==> config.mk <==
export PLATFORM = ihp-sg13g2
export DESIGN_NAME = fetch_hazard_ctrl
export DESIGN_NICKNAME = d
export VERILOG_FILES = /design/src/rtl/core_pkg.sv /design/src/rtl/fetch_if_id_reg.sv /design/src/rtl/fetch_hazard_ctrl.sv
export SDC_FILE = /design/constraint.sdc
export NUM_CORES = 1
export LEC_CHECK = 0
export BUFFER_PORTS_ARGS = -buffer_cell sg13g2_buf_2
export CORE_UTILIZATION = 56
export CTS_CLUSTER_SIZE = 7
export DETAILED_ROUTE_END_ITERATION = 7
export PLACE_DENSITY = 0.85
export SYNTH_ARGS = -nofsm -noshare
export SYNTH_HDL_FRONTEND = slang
export SYNTH_SLANG_ARGS = --single-unit
==> constraint.sdc <==
create_clock -name clk -period 4 [get_ports clk]
set_clock_uncertainty 0.15 [all_clocks]
set_input_delay 0.6 -clock clk [delete_from_list [all_inputs] [get_ports clk]]
set_output_delay 0.6 -clock clk [all_outputs]
set_load 0.1 [all_outputs]
==> src/rtl/core_pkg.sv <==
// Shared definitions for the 3-stage core front end: widths, FSM state
// encoding, default NOP word and a PC alignment helper.
package core_pkg;

   localparam int unsigned PC_W    = 32;
   localparam int unsigned REG_AW  = 5;
   localparam int unsigned INSTR_W = 32;
   localparam int unsigned CNT_W   = 2;

   // addi x0, x0, 0
   localparam logic [INSTR_W-1:0] NOP_INSTR_DEF = 32'h0000_0013;

   // Fetch FSM state encoding (plain vector constants for legacy tools)
   typedef logic [1:0] fsm_state_t;
   localparam fsm_state_t ST_FILL     = 2'd0;
   localparam fsm_state_t ST_RUN      = 2'd1;
   localparam fsm_state_t ST_STALL    = 2'd2;
   localparam fsm_state_t ST_REDIRECT = 2'd3;

   // Computed fetch targets are always word aligned
   function automatic logic [PC_W-1:0] align_pc(input logic [PC_W-1:0] addr);
      return {addr[PC_W-1:2], 2'b00};
   endfunction

endpackage

==> src/rtl/fetch_if_id_reg.sv <==
// IF/ID pipeline register with load, hold and squash. An invalid slot
// presents NOP_INSTR to decode.
// Ports:
//   clk, rst      clock, async active-high reset
//   load_i        capture instr_i/pc_i and mark the slot valid
//   squash_i      invalidate the slot (wins over load_i)
//   instr_i/pc_i  fetched instruction and its address
//   instr_o/pc_o  held instruction (NOP when invalid) and its address
//   valid_o       slot holds a live instruction
module fetch_if_id_reg
   import core_pkg::*;
#(
   parameter logic [INSTR_W-1:0] NOP_INSTR = NOP_INSTR_DEF
) (
   input  logic               clk,
   input  logic               rst,
   input  logic               load_i,
   input  logic               squash_i,
   input  logic [INSTR_W-1:0] instr_i,
   input  logic [PC_W-1:0]    pc_i,
   output logic [INSTR_W-1:0] instr_o,
   output logic [PC_W-1:0]    pc_o,
   output logic               valid_o
);

   logic [INSTR_W-1:0] instr_q, instr_d;
   logic [PC_W-1:0]    pc_q, pc_d;
   logic               valid_q, valid_d;

   // Next-state: squash > load > hold
   always_comb begin
      instr_d = instr_q;
      pc_d    = pc_q;
      valid_d = valid_q;
      if (squash_i) begin
         valid_d = 1'b0;
      end else if (load_i) begin
         instr_d = instr_i;
         pc_d    = pc_i;
         valid_d = 1'b1;
      end
   end

   always_ff @(posedge clk or posedge rst) begin
      if (rst) begin
         instr_q <= NOP_INSTR;
         pc_q    <= '0;
         valid_q <= 1'b0;
      end else begin
         instr_q <= instr_d;
         pc_q    <= pc_d;
         valid_q <= valid_d;
      end
   end

   assign instr_o = valid_q ? instr_q : NOP_INSTR;
   assign pc_o    = pc_q;
   assign valid_o = valid_q;

endmodule

==> src/rtl/fetch_hazard_ctrl.sv <==
// Front end of the 3-stage core: PC, IF/ID register, branch-target capture,
// load-use hazard detection and fetch redirection.
// Ports:
//   clk, rst                  clock, async active-high reset
//   imem_instr                instruction word at pc (combinational imem)
//   rs1, rs2, uses_rs2        ID-stage source operands
//   is_branch, jump, imm_val  ID-stage control and byte offset
//   beq, bneq, bge, blt       EX/MEM branch-taken flags
//   EX_MEM_regwrite/rd/lb     EX/MEM writeback info for load-use detection
//   pc                        fetch address
//   IF_ID_instr, input_pc     instruction held for decode and its PC
//   stall                     bubble into EX/MEM, hold PC and IF/ID
//   branch_flush              kill the ID/EX instruction this cycle
// Build option: FETCH_PERF_CNT_EN adds saturating perf_taken/perf_stall.
module fetch_hazard_ctrl
   import core_pkg::*;
#(
   parameter logic [PC_W-1:0]    RESET_PC     = 32'h0000_0000,
   parameter logic [INSTR_W-1:0] NOP_INSTR    = NOP_INSTR_DEF,
   parameter int unsigned        STALL_CYCLES = 1
) (
   input  logic               clk,
   input  logic               rst,
   input  logic [INSTR_W-1:0] imem_instr,
   input  logic [REG_AW-1:0]  rs1,
   input  logic [REG_AW-1:0]  rs2,
   input  logic               uses_rs2,
   input  logic               is_branch,
   input  logic               jump,
   input  logic [PC_W-1:0]    imm_val,
   input  logic               beq,
   input  logic               bneq,
   input  logic               bge,
   input  logic               blt,
   input  logic               EX_MEM_regwrite,
   input  logic [REG_AW-1:0]  EX_MEM_rd,
   input  logic               EX_MEM_lb,
   output logic [PC_W-1:0]    pc,
   output logic [INSTR_W-1:0] IF_ID_instr,
   output logic [PC_W-1:0]    input_pc,
   output logic               stall,
   output logic               branch_flush
`ifdef FETCH_PERF_CNT_EN
  ,output logic [31:0]        perf_taken
  ,output logic [31:0]        perf_stall
`endif
);

   localparam logic [PC_W-1:0] PC_STEP = PC_W'(4);

   fsm_state_t         state_q, state_d;
   logic [PC_W-1:0]    pc_q, pc_d;
   logic [PC_W-1:0]    tgt_q, tgt_d;
   logic [CNT_W-1:0]   cnt_q, cnt_d;

   logic               taken;
   logic               hz;
   logic               stall_c;
   logic               ifid_load;
   logic               ifid_squash;
   logic               ifid_valid;
   logic [PC_W-1:0]    ifid_pc;

   assign taken = beq | bneq | bge | blt;

   // Load-use: the EX/MEM load's result is not yet available to ID
   assign hz = EX_MEM_lb & EX_MEM_regwrite & (EX_MEM_rd != '0) & ifid_valid &
               ((EX_MEM_rd == rs1) | (uses_rs2 & (EX_MEM_rd == rs2)));

   // Fetch FSM next-state and control
   always_comb begin
      state_d     = state_q;
      pc_d        = pc_q;
      cnt_d       = cnt_q;
      stall_c     = 1'b0;
      ifid_load   = 1'b0;
      ifid_squash = 1'b0;
      case (state_q)
         ST_FILL: begin
            ifid_load = 1'b1;
            pc_d      = pc_q + PC_STEP;
            state_d   = ST_RUN;
         end
         ST_RUN: begin
            if (taken) begin
               pc_d        = tgt_q;
               ifid_squash = 1'b1;
               state_d     = ST_REDIRECT;
            end else if (hz) begin
               stall_c = 1'b1;
               cnt_d   = CNT_W'(STALL_CYCLES - 1);
               if (STALL_CYCLES > 1) begin
                  state_d = ST_STALL;
               end
            end else if (jump && ifid_valid) begin
               pc_d        = align_pc(ifid_pc + imm_val);
               ifid_squash = 1'b1;
            end else begin
               ifid_load = 1'b1;
               pc_d      = pc_q + PC_STEP;
            end
         end
         ST_STALL: begin
            if (taken) begin
               pc_d        = tgt_q;
               ifid_squash = 1'b1;
               cnt_d       = '0;
               state_d     = ST_REDIRECT;
            end else begin
               stall_c = 1'b1;
               cnt_d   = cnt_q - CNT_W'(1);
               // the remaining count includes this cycle's bubble
               if (cnt_q <= CNT_W'(1)) begin
                  state_d = ST_RUN;
               end
            end
         end
         ST_REDIRECT: begin
            ifid_load = 1'b1;
            pc_d      = pc_q + PC_STEP;
            state_d   = ST_RUN;
         end
         default: begin
            state_d = ST_FILL;
         end
      endcase
   end

   // Branch target is computed while the branch sits in ID so it is ready
   // the cycle data_path reports the outcome from EX/MEM
   always_comb begin
      tgt_d = tgt_q;
      if (ifid_valid && is_branch && !stall_c && !taken) begin
         tgt_d = align_pc(ifid_pc + imm_val);
      end
   end

   always_ff @(posedge clk or posedge rst) begin
      if (rst) begin
         state_q <= ST_FILL;
         pc_q    <= RESET_PC;
         tgt_q   <= '0;
         cnt_q   <= '0;
      end else begin
         state_q <= state_d;
         pc_q    <= pc_d;
         tgt_q   <= tgt_d;
         cnt_q   <= cnt_d;
      end
   end

   fetch_if_id_reg #(
      .NOP_INSTR (NOP_INSTR)
   ) u_if_id (
      .clk      (clk),
      .rst      (rst),
      .load_i   (ifid_load),
      .squash_i (ifid_squash),
      .instr_i  (imem_instr),
      .pc_i     (pc_q),
      .instr_o  (IF_ID_instr),
      .pc_o     (ifid_pc),
      .valid_o  (ifid_valid)
   );

   assign pc           = pc_q;
   assign input_pc     = ifid_pc;
   assign stall        = stall_c & ~rst;
   assign branch_flush = taken & ~rst;

`ifdef FETCH_PERF_CNT_EN
   logic [31:0] perf_taken_q, perf_taken_d;
   logic [31:0] perf_stall_q, perf_stall_d;

   // Saturating event counters
   always_comb begin
      perf_taken_d = perf_taken_q;
      perf_stall_d = perf_stall_q;
      if (branch_flush && !(&perf_taken_q)) begin
         perf_taken_d = perf_taken_q + 32'd1;
      end
      if (stall && !(&perf_stall_q)) begin
         perf_stall_d = perf_stall_q + 32'd1;
      end
   end

   always_ff @(posedge clk or posedge rst) begin
      if (rst) begin
         perf_taken_q <= '0;
         perf_stall_q <= '0;
      end else begin
         perf_taken_q <= perf_taken_d;
         perf_stall_q <= perf_stall_d;
      end
   end

   assign perf_taken = perf_taken_q;
   assign perf_stall = perf_stall_q;
`endif

endmodule

# ---- Yosys cells after proc, flatten, opt, wreduce, memory -nomap -nowiden
# Cells that the tools add are included.
dict set report totals {
  out_inout_bits 98
  reg_bits 131
  inputBits 90
  wordCells 79
}
dict set report classes {
  n_eq_ne 11
  muxes 29
  n_addsub 3
  bitwise_logic 13
  magnitude_cmp 1
  n_reduce_logical 15
}
# cell count
set ops {}
lappend ops {{two-way mux 32 bit} 5}
lappend ops {{one-hot mux 32 bit (3 select lines)} 1}
lappend ops {{adder 32 x 3 -> 32 bit, second input constant} 1}
lappend ops {{adder 32 bit} 1}
lappend ops {{two-way mux 1 bit} 12}
lappend ops {{two-way mux 2 bit} 6}
lappend ops {{== test 5 bit} 2}
lappend ops {{inequality test 2 bit, second input constant} 4}
lappend ops {{AND 1 bit} 7}
lappend ops {{inequality test 3 bit, second input constant} 2}
lappend ops {{one-hot mux 1 bit (2 select lines)} 3}
lappend ops {{one-hot mux 2 bit (3 select lines)} 1}
lappend ops {{AND reduction 2 bit} 3}
lappend ops {{nonzero test 5 bit} 1}
lappend ops {{== test 2 bit, second input constant} 2}
lappend ops {{logical AND 1 bit} 4}
lappend ops {{OR 1 bit} 4}
lappend ops {{one-hot mux 2 bit (2 select lines)} 1}
lappend ops {{nonzero test 2 bit} 2}
lappend ops {{AND reduction 3 bit} 1}
lappend ops {{== test 2 x 1 -> 1 bit, second input constant} 1}
lappend ops {{less-or-equal comparator 2 x 1 -> 1 bit, second input constant} 1}
lappend ops {{logical NOT 1 bit} 2}
lappend ops {{logical NOT 2 bit} 1}
lappend ops {{other kinds (3)} 4}

# ---- Longest topological paths before layout
# Gate-level depths: netlist of the first run.
dict set report depth {
  word_depth 10
  ltp_mapped 16
  mapped_depth_nobuf 12
}

# ---- Cells and area by module
# A second synthesis of the first run with hierarchy kept.
dict set report unflattened {
  cells_unflattened 849
  area_unflattened_um2 14378.2
}
# module area_per_inst_um2 cells_each instances seq_area_each_um2
set by_module_without_submodules {}
lappend by_module_without_submodules {fetch_hazard_ctrl 9372.2 670 1 3135.3}
lappend by_module_without_submodules {fetch_if_id_reg 5005.9 179 1 3184.3}

# ---- Worst setup path before layout of the first run
# Ideal clock, no wire load.
dict set report synth_timing {
  path_type {input-to-output}
  from {input port EX_MEM_rd[2]}
  to {output port stall}
  path_buffers 1
  arrival_ns 2.078
  stages 9
  slack_ns 1.172
  required_ns 3.250
  cell_sequence {xor2_1 -> nor4_1 -> nand3_1 -> a21o_1 -> nor3_1 -> or2_1 -> buf_1 -> inv_1 -> nor2_1}
}
dict set report synth_between {
  elab_chain_cells 8
  word_cells_on_any_way 12
  classes_between {eq/ne (2); mux (3); bitwise (6); reduce/logical (1)}
}
# element line
set synth_lines {}
lappend synth_lines {{from (decl)} fetch_hazard_ctrl.sv:36} ;# input logic [REG_AW-1:0] EX_MEM_rd,
lappend synth_lines {{== test 5 bit or nonzero test 5 bit (tied branches)} {fetch_hazard_ctrl.sv:68, fetch_hazard_ctrl.sv:67}}
lappend synth_lines {{AND 1 bit, on equally long branches} {fetch_hazard_ctrl.sv:68, fetch_hazard_ctrl.sv:67}}
lappend synth_lines {{OR 1 bit or AND 1 bit (tied branches)} {fetch_hazard_ctrl.sv:68, fetch_hazard_ctrl.sv:67}}
lappend synth_lines {{AND 1 bit (*)} fetch_hazard_ctrl.sv:67} ;# assign hz = EX_MEM_lb & EX_MEM_regwrite & (EX_MEM_rd != '0) & ifid_valid &
lappend synth_lines {{two-way mux 1 bit (*)} fetch_hazard_ctrl.sv:89} ;# end else if (hz) begin
lappend synth_lines {{two-way mux 1 bit (*)} fetch_hazard_ctrl.sv:85} ;# if (taken) begin
lappend synth_lines {{one-hot mux 1 bit (2 select lines) (*)} fetch_hazard_ctrl.sv:78} ;# case (state_q)
lappend synth_lines {{AND 1 bit (*)} fetch_hazard_ctrl.sv:168} ;# assign stall = stall_c & ~rst;
lappend synth_lines {{to (decl)} fetch_hazard_ctrl.sv:41} ;# output logic stall,
# Every way passes the cells marked *; elsewhere a longest branch is shown, timed or not.

# ---- Final worst setup path of the first run
dict set report layout_timing {
  from {input port imm_val[3]}
  to {register pc_q[30] (netlist: pc[30])}
}
dict set report layout_between {
  elab_chain_cells 5
}
# element line
set layout_lines {}
lappend layout_lines {{from (decl)} fetch_hazard_ctrl.sv:30} ;# input logic [PC_W-1:0] imm_val,
lappend layout_lines {{adder 32 bit} fetch_hazard_ctrl.sv:96} ;# pc_d = align_pc(ifid_pc + imm_val);
lappend layout_lines {{two-way mux 32 bit} fetch_hazard_ctrl.sv:95} ;# end else if (jump && ifid_valid) begin
lappend layout_lines {{two-way mux 32 bit} fetch_hazard_ctrl.sv:89}
lappend layout_lines {{two-way mux 32 bit} fetch_hazard_ctrl.sv:85}
lappend layout_lines {{one-hot mux 32 bit (3 select lines)} fetch_hazard_ctrl.sv:78}
lappend layout_lines {{to (signal assigned)} fetch_hazard_ctrl.sv:146} ;# pc_q <= pc_d;
lappend layout_lines {{to (decl)} fetch_hazard_ctrl.sv:52} ;# logic [PC_W-1:0] pc_q, pc_d;
# Every way passes these cells. The select of a mux whose other input is x is not followed.
# A chain may end at the register's enable or synchronous reset.

==> flow_summary_export.csv, run 1 <==
group,metric,value,unit
pwr,finalPower,7.111,mW
sta,max_slew.worst_pin.slew,0.4907,ns
clock_network,clock_path_buffers,3,
sta,final.setup.worst_slack,1.105,ns
min_path,whs_endpoint,"cnt_q[0]$_DFFE_PP0P_",
setup_path,worst_ep_required_time,4.08,ns
cells_and_area,stdcell_area,16890,um^2
sta,fmax,345.5,MHz
setup_path,path_class,"input port to register",
clock_network,cts_buffers,49,
routing,routed_wl,29230,um
min_path,min_delay_path_depth,2,
pwr,p_leak,594.6,nW
grt,antenna_found_initial,0,
floorplanning,num_io_pins,188,
setup_path,cp-start-kind,"input port",
setup_path,rr_worst_depth,13,
setup_path,cp_slowest_cell,"a221oi_1",
floorplanning,dieArea,37000,um^2
grt,grt_max_degree,17,
logic_synthesis,ys_ff_latch,127,
grt,grt_pass1_vias,6840,
sta,finalHoldViolCount,0,
floorplanning,tap-cell-count,0,
logic_synthesis,ys_types,32,
logic_synthesis,synth_cells,840,
setup_path,reg2reg_to,"pc[30]$_DFFE_PP0P_",
pwr,vdd_drop_max,6.761,mV
grt,grt_overflow_total,0,
job,maxCapViolations,0,
clock_network,cts-resized-gates,0,
grt,grt_pass1_wl,45840,um
outcome,status,"finished with violations",
sta,final_max_slew_viol_count,0,
sta,fin_crit_sh,72.37,%
cells_and_area,drive_above_1_share,22.21,%
placement,port_buffers,181,
floorplanning,rows,41,
cells_and_area,stdcell_count,1067,
clock_network,postCtsSetupBuffers,0,
routing,dr.pass1.iters,5,
setup_path,crit_chain,"buf_2 -> or2_1 -> a221oi_1 -> o21ai_1 -> a221oi_1 -> o21ai_1 -> a21oi_2 -> buf_1 -> a21o_1 -> o21ai_1 -> a221oi_1 -> xnor2_1 -> a221oi_1 -> o21ai_1",
sta,rsz0062_at_grt,"no",
setup_path,timing.rr.start,"u_if_id.pc_o[3]$_DFFE_PP0P_",
logic_synthesis,ys_seq_area_share,44.87,%
placement,place_inst,1017,
logic_synthesis,syn_avg_cell_area,16.51,um^2
clock_network,cts-htree-levels,5,
routing,wl_per_cell,27.39,um
setup_path,end_kind,"register",
placement,pre_cts_slack,0.7077,ns
sta,period_needed,2.895,ns
setup_path,max_stage_delay,0.28,ns
clock_network,cts_tree,"done",
routing,via_per_inst,6.324,
cells_and_area,antennaDiodeCount,0,
min_path,hold_path.startpoint,"cnt_q[0]$_DFFE_PP0P_",
clock_network,root_buffer,"buf_8",
cells_and_area,area_growth,21.77,%
floorplanning,core,24330,um^2
sta,whs,0.1467,ns
min_path,min_path_type,"register to register",
setup_path,reg2reg_slack,1.17,ns
routing,drc,0,
logic_synthesis,syn_area,13870,um^2
floorplanning,initial_core_util,57.01,%
sta,finalSetupViolCount,0,
outcome,violations,"fanout limit",
placement,gp_congestion,0.6060,
clock_network,postCtsHoldBufs,0,
floorplanning,die_w,192.4,um
pwr,powerDensity,421.1,nW/um^2
sta,slew_headroom,80.43,%
routing,vias,6748,
clock_network,cts.sinks,127,
clock_network,clk_pin_slew_worst_paths,0.02,ns
routing,drtIter0Drc,420,
logic_synthesis,yosysWarnings,1,
routing,final_antenna_net_count,0,
placement,dpl-instance-area,15380,um^2
setup_path,worstPathArrival,2.97,ns
placement,hpwl,22240,um
sta,fin_setup_tns,0,ns
clock_network,clk-insertion-delay-late,0.37,ns
sta,fanout_violations,1,
floorplanning,die_height,192.4,um
grt,grtUsageTotal,10.60,%
setup_path,cp_max_fo,7,
cells_and_area,nNetsFinal,1158,
cells_and_area,final_util,69.42,%
## sequential cells by signal (all words and copies together), names as in the netlist
name             count
cnt_q                2
u_if_id.valid_o      1
tgt_q               30
pc                  30
u_if_id.instr_q     32
state_q              2
u_if_id.pc_o        30
## worst max-delay path, delay by kind of cell
family,cells,cell delay (ns)
buffers and inverters,2,0.26
AND/OR/NAND/NOR,1,0.10
XOR/XNOR,1,0.17
AO/OA/AOI/OAI,10,1.83
## placed cells by master, fill, tap and decap left out, types with 3 or more instances in the layout
master	Yosys	layout
a21o_1	14	14
xor2_1	29	29
and3_1	4	4
buf_1	55	64
nand2_1	55	55
o21ai_1	96	96
buf_8	4	33
mux2_2	3	3
a221oi_1	34	34
inv_1	33	34
nand3_1	18	18
nor4_1	6	6
dfrbpq_1	127	127
or2_1	8	8
or4_1	4	4
nor2b_1	9	9
buf_16	0	16
nand4_1	7	7
tielo	1	4
nand2b_1	9	9
a21oi_1	37	37
xnor2_1	43	43
nor2_1	58	58
and2_1	48	48
buf_2	9	181
mux2_1	79	79
nor3_1	22	22
a22oi_1	12	12
and4_1	7	7
## area by class of cell
type                    instances  area (um^2)
clock buffers                  49         1504
clock inverters                 1        5.443
fillers                      1119         7439
inverters                      33        179.6
multi-input cells             608         6840
flip-flops and latches        127         6222
tie cells                       4        29.03
repair buffers                245         2107
## worst max path at each step
stage / endpoint / slack (ns) / from / cells past startpoint
final: pc[30]$_DFFE_PP0P_ / 1.11 / imm_val[3] / 14
after global routing: pc[30]$_DFFE_PP0P_ / 0.86 / imm_val[3] / 14
after CTS: pc[30]$_DFFE_PP0P_ / 1.09 / imm_val[3] / 14
after detailed placement: pc[30]$_DFFE_PP0P_ / 0.71 / imm_val[3] / 14
after global placement: pc[30]$_DFFE_PP0P_ / 0.80 / imm_val[3] / 14
after floorplan: cnt_q[0]$_DFFE_PP0P_ / 0.87 / rst / 1
## cell families (layout without fill, tap and decap cells)
| kind of cell | count (synthesis) | after routing | share of synthesized area (%) |
|---|---|---|---|
| muxes | 82 | 82 | 10.77 |
| AOI/OAI and AO/OA | 195 | 195 | 14.69 |
| buffers and inverters | 104 | 328 | 5.757 |
| DFF | 127 | 127 | 44.87 |
| other | 1 | 4 | 0.05234 |
| and+or+nand+nor | 259 | 259 | 16.33 |
| xor gates and xnor gates | 72 | 72 | 7.537 |
## synthesized netlist by cell type
master	count	area, um^2
a21o_1	14	177.8
a21oi_1	37	335.7
a21oi_2	2	29.03
a221oi_1	34	493.5
a22oi_1	12	130.2
and2_1	48	435.5
and3_1	4	50.80
and4_1	7	101.6
buf_1	55	399.2
buf_2	9	81.65
buf_4	3	43.55
buf_8	4	94.35
dfrbpq_1	127	6222
inv_1	33	179.6
mux2_1	79	1433
mux2_2	3	59.88
nand2_1	55	399.2
nand2b_1	9	81.65
nand3_1	18	163.3
nand3b_1	2	25.40
nand4_1	7	76.20
nor2_1	58	420.9
nor2b_1	9	81.65
nor3_1	22	199.6
nor3_2	2	32.66
nor4_1	6	65.32
o21ai_1	96	870.9
or2_1	8	72.58
or4_1	4	58.06
tielo	1	7.258
xnor2_1	43	624.2
xor2_1	29	420.9
## where the power goes
group | switching, mW | internal (mW) | total, mW
Combinational | 1.93 | 0.783 | 2.71
Clock | 0.475 | 1.18 | 1.66
Sequential | 0.344 | 2.39 | 2.74
## metal layers
layer | wire length, um | global-route usage [%]
Metal5 | 9 | 0
Metal4 | 707 | 0
Metal3 | 12720 | 16.48
Metal2 | 15790 | 27.00
No activity file was read; power rests on OpenSTA's default activity.
==> inputs of run 2 (changes only) <==
==> constraint.sdc (replaced) <==
create_clock -name clk -period 2.8 [get_ports clk]
set_clock_uncertainty 0.15 [all_clocks]
set_input_delay 0.42 -clock clk [delete_from_list [all_inputs] [get_ports clk]]
set_output_delay 0.42 -clock clk [all_outputs]
set_load 0.1 [all_outputs]
==> run 2 against run 1 <==
Against the previous run: design area grew 1.1%; the run still ends with fanout limit unresolved; sequential power grew 43%; via count is essentially flat; highest routed layer unchanged; combinational power grew 45%; largest power group is now combinational cells; clock power grew 43%; worst hold slack lost 0.10 ns; largest cell class unchanged; count of clock-buffer cells in the layout is the same; power grew 44%; die area is the same; global-route usage shrank 0.056 points; core utilization grew 0.75 points.
==> flow_summary_export.csv, run 2 (same netlist as run 1, synthesis figures left out) <==
group,metric,value,unit
outcome,status,"finished with violations",
outcome,violations,"fanout limit",
pwr,comb_power_share,38.6,%
setup_path,reg2reg_to,"pc[30]$_DFFE_PP0P_",
sta,finalSetupViolCount,0,
cells_and_area,multi_input_comb_area,6840,um^2
floorplanning,rows,41,
sta,final.setup.worst_slack,0.2249,ns
pwr,vdd_drop_max,12.32,mV
cells_and_area,layout_common_cells,"buf_2 (183), dfrbpq_1 (127), o21ai_1 (96)",
routing,drc,0,
floorplanning,die_w,192.4,um
min_path,min_path_type,"input port to register",
clock_network,cts_tree,"done",
setup_path,timing.rr.start,"u_if_id.pc_o[3]$_DFFE_PP0P_",
setup_path,path_class,"register to register",
grt,grtUsageTotal,10.55,%
cells_and_area,nNetsFinal,1179,
clock_network,clk_pin_slew_worst_paths,0.02,ns
placement,place_inst,1037,
clock_network,cts-htree-levels,5,
setup_path,worstPathArrival,2.67,ns
pwr,seq_power_share,38.3,%
pwr,clkPwrFrac,23.2,%
cells_and_area,top_register,"u_if_id.instr_q",
floorplanning,dieArea,37000,um^2
placement,port_buffers,181,
cells_and_area,largest_register_ffs,32,
sta,fanout_violations,1,
routing,routed_wl,29460,um
pwr,p_int,6.274,mW
floorplanning,die_height,192.4,um
cells_and_area,final_common_cell,"buf_2",
clock_network,clock_path_buffers,3,
min_path,min_delay_path_depth,2,
floorplanning,initial_core_util,57.01,%
placement,hpwl,22850,um
cells_and_area,stdcell_count,1088,
cells_and_area,n_fill_cell,1119,
sta,finalHoldViolCount,0,
setup_path,reg2reg_slack,0.22,ns
routing,drtIter0Drc,360,
clock_network,root_buffer,"buf_8",
sta,max_slew.worst_pin.slew,0.5906,ns
clock_network,clk-insertion-delay-late,0.37,ns
floorplanning,tap-cell-count,0,
routing,final_antenna_net_count,0,
sta,rsz0062_at_grt,"no",
sta,period_needed,2.575,ns
floorplanning,core,24330,um^2
min_path,whs_endpoint,"u_if_id.instr_q[4]$_DFFE_PP1P_",
routing,dr.pass1.iters,4,
routing,wl_per_cell,27.08,um
job,maxCapViolations,0,
grt,grt_pass1_wl,45760,um
cells_and_area,antennaDiodeCount,0,
pwr,powerDensity,598.6,nW/um^2
sta,fin_crit_sh,91.97,%
pwr,p_sw,3.943,mW
pwr,p_leak,585.6,nW
setup_path,rr_worst_depth,15,
cells_and_area,regArea,6222,um^2
setup_path,end_kind,"register",
placement,pre_cts_slack,-0.08252,ns
grt,grt_max_degree,17,
placement,gp_congestion,0.6000,
routing,via_per_inst,6.200,
clock_network,cts-resized-gates,0,
sta,final_max_slew_viol_count,0,
setup_path,cp-start-kind,"register",
grt,grt_overflow_total,0,
pwr,switching_share,38.59,%
cells_and_area,drive_above_1_share,22.24,%
setup_path,worst_ep_required_time,2.89,ns
sta,fmax,388.3,MHz
grt,grt_pass1_vias,6978,
routing,vias,6746,
setup_path,cp_max_fo,7,
cells_and_area,area_growth,23.08,%
grt,antenna_found_initial,0,
min_path,hold_path.startpoint,"imem_instr[4]",
sta,slew_headroom,76.45,%
clock_network,cts.sinks,127,
floorplanning,num_io_pins,188,
clock_network,cts_buffers,49,
-- run 2: through the flow --
| step | cell area, um^2 | total power, mW | TNS, ns | utilization (%) | hold WS, ns |
|---|---|---|---|---|---|
| after floorplan | 13890 | 6.982 | 0 | - | 0.1170 |
| after global placement | 15540 | 7.750 | -0.03541 | 63.90 | 0.1264 |
| after detailed placement | 15540 | 7.835 | -0.2274 | 63.90 | 0.1318 |
| after CTS | 17050 | 10.23 | 0 | 70.11 | 0.02594 |
| after global routing | 17070 | 10.63 | 0 | 70.16 | 0.007869 |
| final | 17070 | 10.22 | 0 | 70.16 | 0.04183 |
-- run 2: layout make-up --
| cell class | count | area share (%) |
|---|---|---|
| clock buffer | 49 | 8.813 |
| clock inverter | 1 | 0.03189 |
| inverter | 33 | 1.063 |
| multi-input combinational | 608 | 40.08 |
| sequential | 127 | 36.45 |
| tie | 4 | 0.1701 |
| timing repair buffer | 266 | 13.39 |
-- run 2: power groups by stage --
stage / clock (mW) / sequential (mW) / combinational, mW
after floorplan: 0 / 5.05 / 1.93
after global placement: 0 / 3.89 / 3.86
after detailed placement: 0 / 3.92 / 3.92
after CTS: 2.38 / 3.91 / 3.94
after global routing: 2.47 / 3.99 / 4.17
final: 2.37 / 3.91 / 3.94
-- run 2: layer usage --
metal   vias up  wire (um)  track usage, %
Metal3      123      12870           16.51
Metal1     3510          -               -
Metal4        5        570         0.04822
Metal2     3108      16000           26.66
Metal5        -         25               0
-- run 2: worst max path at each step --
stage	from	to	slack, ns	depth (start not counted)
6_report	u_if_id.pc_o[3]$_DFFE_PP0P_	pc[30]$_DFFE_PP0P_	0.22	15
5_1_grt	u_if_id.pc_o[3]$_DFFE_PP0P_	pc[30]$_DFFE_PP0P_	0.04	15
4_1_cts	u_if_id.pc_o[3]$_DFFE_PP0P_	pc[30]$_DFFE_PP0P_	0.18	14
3_5_place_dp	imm_val[3]	pc[30]$_DFFE_PP0P_	-0.08	15
3_3_place_gp	imm_val[3]	tgt_q[31]$_DFFE_PP0P_	-0.02	15
2_1_floorplan	pc[2]$_DFFE_PP0P_	pc[31]$_DFFE_PP0P_	0.06	16
-- run 2: repair_timing --
| action | 4_1_cts | 5_1_grt |
|---|---|---|
| hold buffers | 0 | 0 |
| setup buffers | 0 | 1 |
| setup endpoints to repair | 0 | 1 |
-- run 2: worst max-delay path: stages, from the launching register on --
cell      delay, ns
dfrbpq_1       0.23
or2_1          0.13
a221oi_1       0.20
o21ai_1        0.15
a221oi_1       0.25
o21ai_1        0.10
buf_4          0.09
a21oi_2        0.11
buf_2          0.15
a21o_1         0.14
o21ai_1        0.09
a221oi_1       0.21
buf_1          0.14
xnor2_1        0.10
a221oi_1       0.15
o21ai_1        0.08
==> inputs of run 3 (changes only) <==
--- a/config.mk
+++ b/config.mk
@@ -6,6 +6,7 @@
 export NUM_CORES = 1
 export LEC_CHECK = 0
 export BUFFER_PORTS_ARGS = -buffer_cell sg13g2_buf_2
+export CORE_MARGIN = 20
 export CORE_UTILIZATION = 56
 export CTS_CLUSTER_SIZE = 7
 export DETAILED_ROUTE_END_ITERATION = 7
==> run 3 against run 2 <==
Against the previous run: the run still ends with fanout limit unresolved; setup slack got worse by 0.028 ns; cell count shrank 0.37%; fmax decreased by 1.1%; count of clock-buffer cells in the layout unchanged; wire length increased by 5.2%; combinational power barely moved; core utilization grew 1.5 points; sequential power about the same; global-route usage about the same; largest cell class unchanged; sequential cell count unchanged; die area increased by 5.3%.
==> flow_summary_export.csv, run 3 (same netlist as run 1, synthesis figures left out) <==
group,metric,value,unit
sta,slew_headroom,81.78,%
sta,finalSetupViolCount,0,
grt,antenna_found_initial,0,
setup_path,worst_ep_required_time,2.89,ns
setup_path,timing.rr.start,"pc[3]$_DFFE_PP0P_",
pwr,seq_power_share,38.4,%
pwr,p_int,6.253,mW
cells_and_area,stdcell_area,17020,um^2
sta,fmax,384.2,MHz
floorplanning,initial_core_util,58.43,%
pwr,switching_share,38.68,%
routing,via_per_inst,6.321,
clock_network,postCtsHoldBufs,0,
cells_and_area,drive_above_1_share,22.14,%
routing,drtIter0Drc,411,
outcome,violations,"fanout limit",
floorplanning,die_height,197.4,um
sta,whs,0.03234,ns
clock_network,cts.sinks,127,
cells_and_area,nNetsFinal,1175,
clock_network,postCtsSetupBuffers,0,
outcome,status,"finished with violations",
setup_path,path_class,"register to register",
cells_and_area,final_util,71.70,%
floorplanning,rows,40,
min_path,min_path_type,"input port to register",
setup_path,reg2reg_slack,0.20,ns
clock_network,clk_pin_slew_worst_paths,0.02,ns
placement,pre_cts_slack,-0.01650,ns
floorplanning,dieArea,38950,um^2
setup_path,rr_worst_depth,12,
floorplanning,tap-cell-count,0,
placement,gp_congestion,0.6177,
pwr,p_leak,549.6,nW
sta,max_slew.worst_pin.slew,0.4568,ns
setup_path,cp-startpoint,"pc[3]$_DFFE_PP0P_",
pwr,p_sw,3.946,mW
routing,wl_metal3,13810,um
setup_path,reg2reg_to,"pc[31]$_DFFE_PP0P_",
cells_and_area,n_fill_cell,1072,
clock_network,clock_path_buffers,3,
grt,grt_pass1_wl,47850,um
clock_network,cts_tree,"done",
cells_and_area,largest_register_ffs,32,
routing,vias,6852,
routing,routed_wl,30980,um
cells_and_area,antennaDiodeCount,0,
placement,port_buffers,181,
sta,rsz0062_at_grt,"no",
routing,highest_layer,"Metal4",
routing,metal4_length,763,um
grt,grt_pass1_vias,6995,
sta,finalHoldViolCount,0,
floorplanning,core,23730,um^2
job,maxCapViolations,0,
sta,period_needed,2.603,ns
placement,dpl-instance-area,15510,um^2
cells_and_area,stdcell_count,1084,
pwr,finalPower,10.20,mW
routing,drc,0,
sta,fin_crit_sh,92.95,%
clock_network,clk-insertion-delay-late,0.37,ns
setup_path,endpoint,"pc[31]$_DFFE_PP0P_",
sta,fin_setup_tns,0,ns
setup_path,end_kind,"register",
clock_network,root_buffer,"buf_8",
grt,grt_overflow_total,0,
routing,wl_per_cell,28.58,um
setup_path,cp_max_fo,7,
cells_and_area,top_register,"u_if_id.instr_q",
sta,final.setup.worst_slack,0.1973,ns
placement,hpwl,23560,um
placement,place_inst,1034,
cells_and_area,final_common_cell,"buf_2",
pwr,vdd_drop_max,24.13,mV
routing,final_antenna_net_count,0,
sta,fanout_violations,1,
routing,wl_metal2,16410,um
sta,final_max_slew_viol_count,0,
setup_path,cp-start-kind,"register",
setup_path,worstPathArrival,2.69,ns
cells_and_area,area_growth,22.70,%
routing,dr.pass1.iters,5,
pwr,powerDensity,599.4,nW/um^2
pwr,clkPwrFrac,23.2,%
clock_network,cts-htree-levels,5,
grt,grt_max_degree,17,
floorplanning,die_w,197.4,um
cells_and_area,layout_common_cells,"buf_2 (183), dfrbpq_1 (127), o21ai_1 (96)",
floorplanning,num_io_pins,188,
clock_network,cts-resized-gates,0,
pwr,comb_power_share,38.4,%
grt,grtUsageTotal,10.53,%
clock_network,cts_buffers,49,
[run 3: changes by cell type in the layout (fill, tap and decap cells not counted), sizes merged]
cell | before | now
buf | 315 | 311
[run 3: worst max-delay path, cell delays in order (launching register included)]
cell and delay [ns]:
dfrbpq_1 0.24, and3_1 0.24, and4_1 0.24, and3_1 0.17, nand3_1 0.19, nor3_2 0.16
and4_1 0.24, nand3_1 0.20, nor3_2 0.20, nand3_1 0.17, o21ai_1 0.14, a22oi_1 0.09
o21ai_1 0.05
[run 3: final cells by class]
type                    count  area (um^2)  share of cell area [%]
inverters                  33        181.4                   1.066
multi-input cells         608         6840                   40.20
clock buffers              49         1504                   8.840
clock inverters             1        5.443                 0.03199
flip-flops and latches    127         6222                   36.56
tie cells                   4        29.03                  0.1706
repair buffers            262         2234                   13.13
[run 3: how the worst min path moves through the flow]
stage	start	endpoint	slack, ns	cells after the start
2_1_floorplan	cnt_q[1]$_DFFE_PP0P_	state_q[0]$_DFFE_PP0P_	0.12	1
3_3_place_gp	cnt_q[0]$_DFFE_PP0P_	cnt_q[0]$_DFFE_PP0P_	0.13	2
3_5_place_dp	cnt_q[1]$_DFFE_PP0P_	state_q[0]$_DFFE_PP0P_	0.13	1
4_1_cts	imem_instr[0]	u_if_id.instr_q[0]$_DFFE_PP1P_	0.02	2
5_1_grt	imem_instr[0]	u_if_id.instr_q[0]$_DFFE_PP1P_	0.003	2
6_report	imem_instr[0]	u_if_id.instr_q[0]$_DFFE_PP1P_	0.03	2
[run 3: power groups by stage]
stage	registers [mW]	clock network (mW)	logic [mW]
finish	3.91	2.37	3.92
global route	3.99	2.47	4.15
CTS	3.91	2.39	3.93
detailed placement	3.92	0	3.91
global placement	3.90	0	3.85
floorplan	5.05	0	1.93
[run 3: routing by layer]
layer	track usage (%)	vias to the layer above
Metal1	-	3520
Metal2	26.40	3188
Metal3	16.63	144
Metal4	0.2168	0
Metal5	0	-
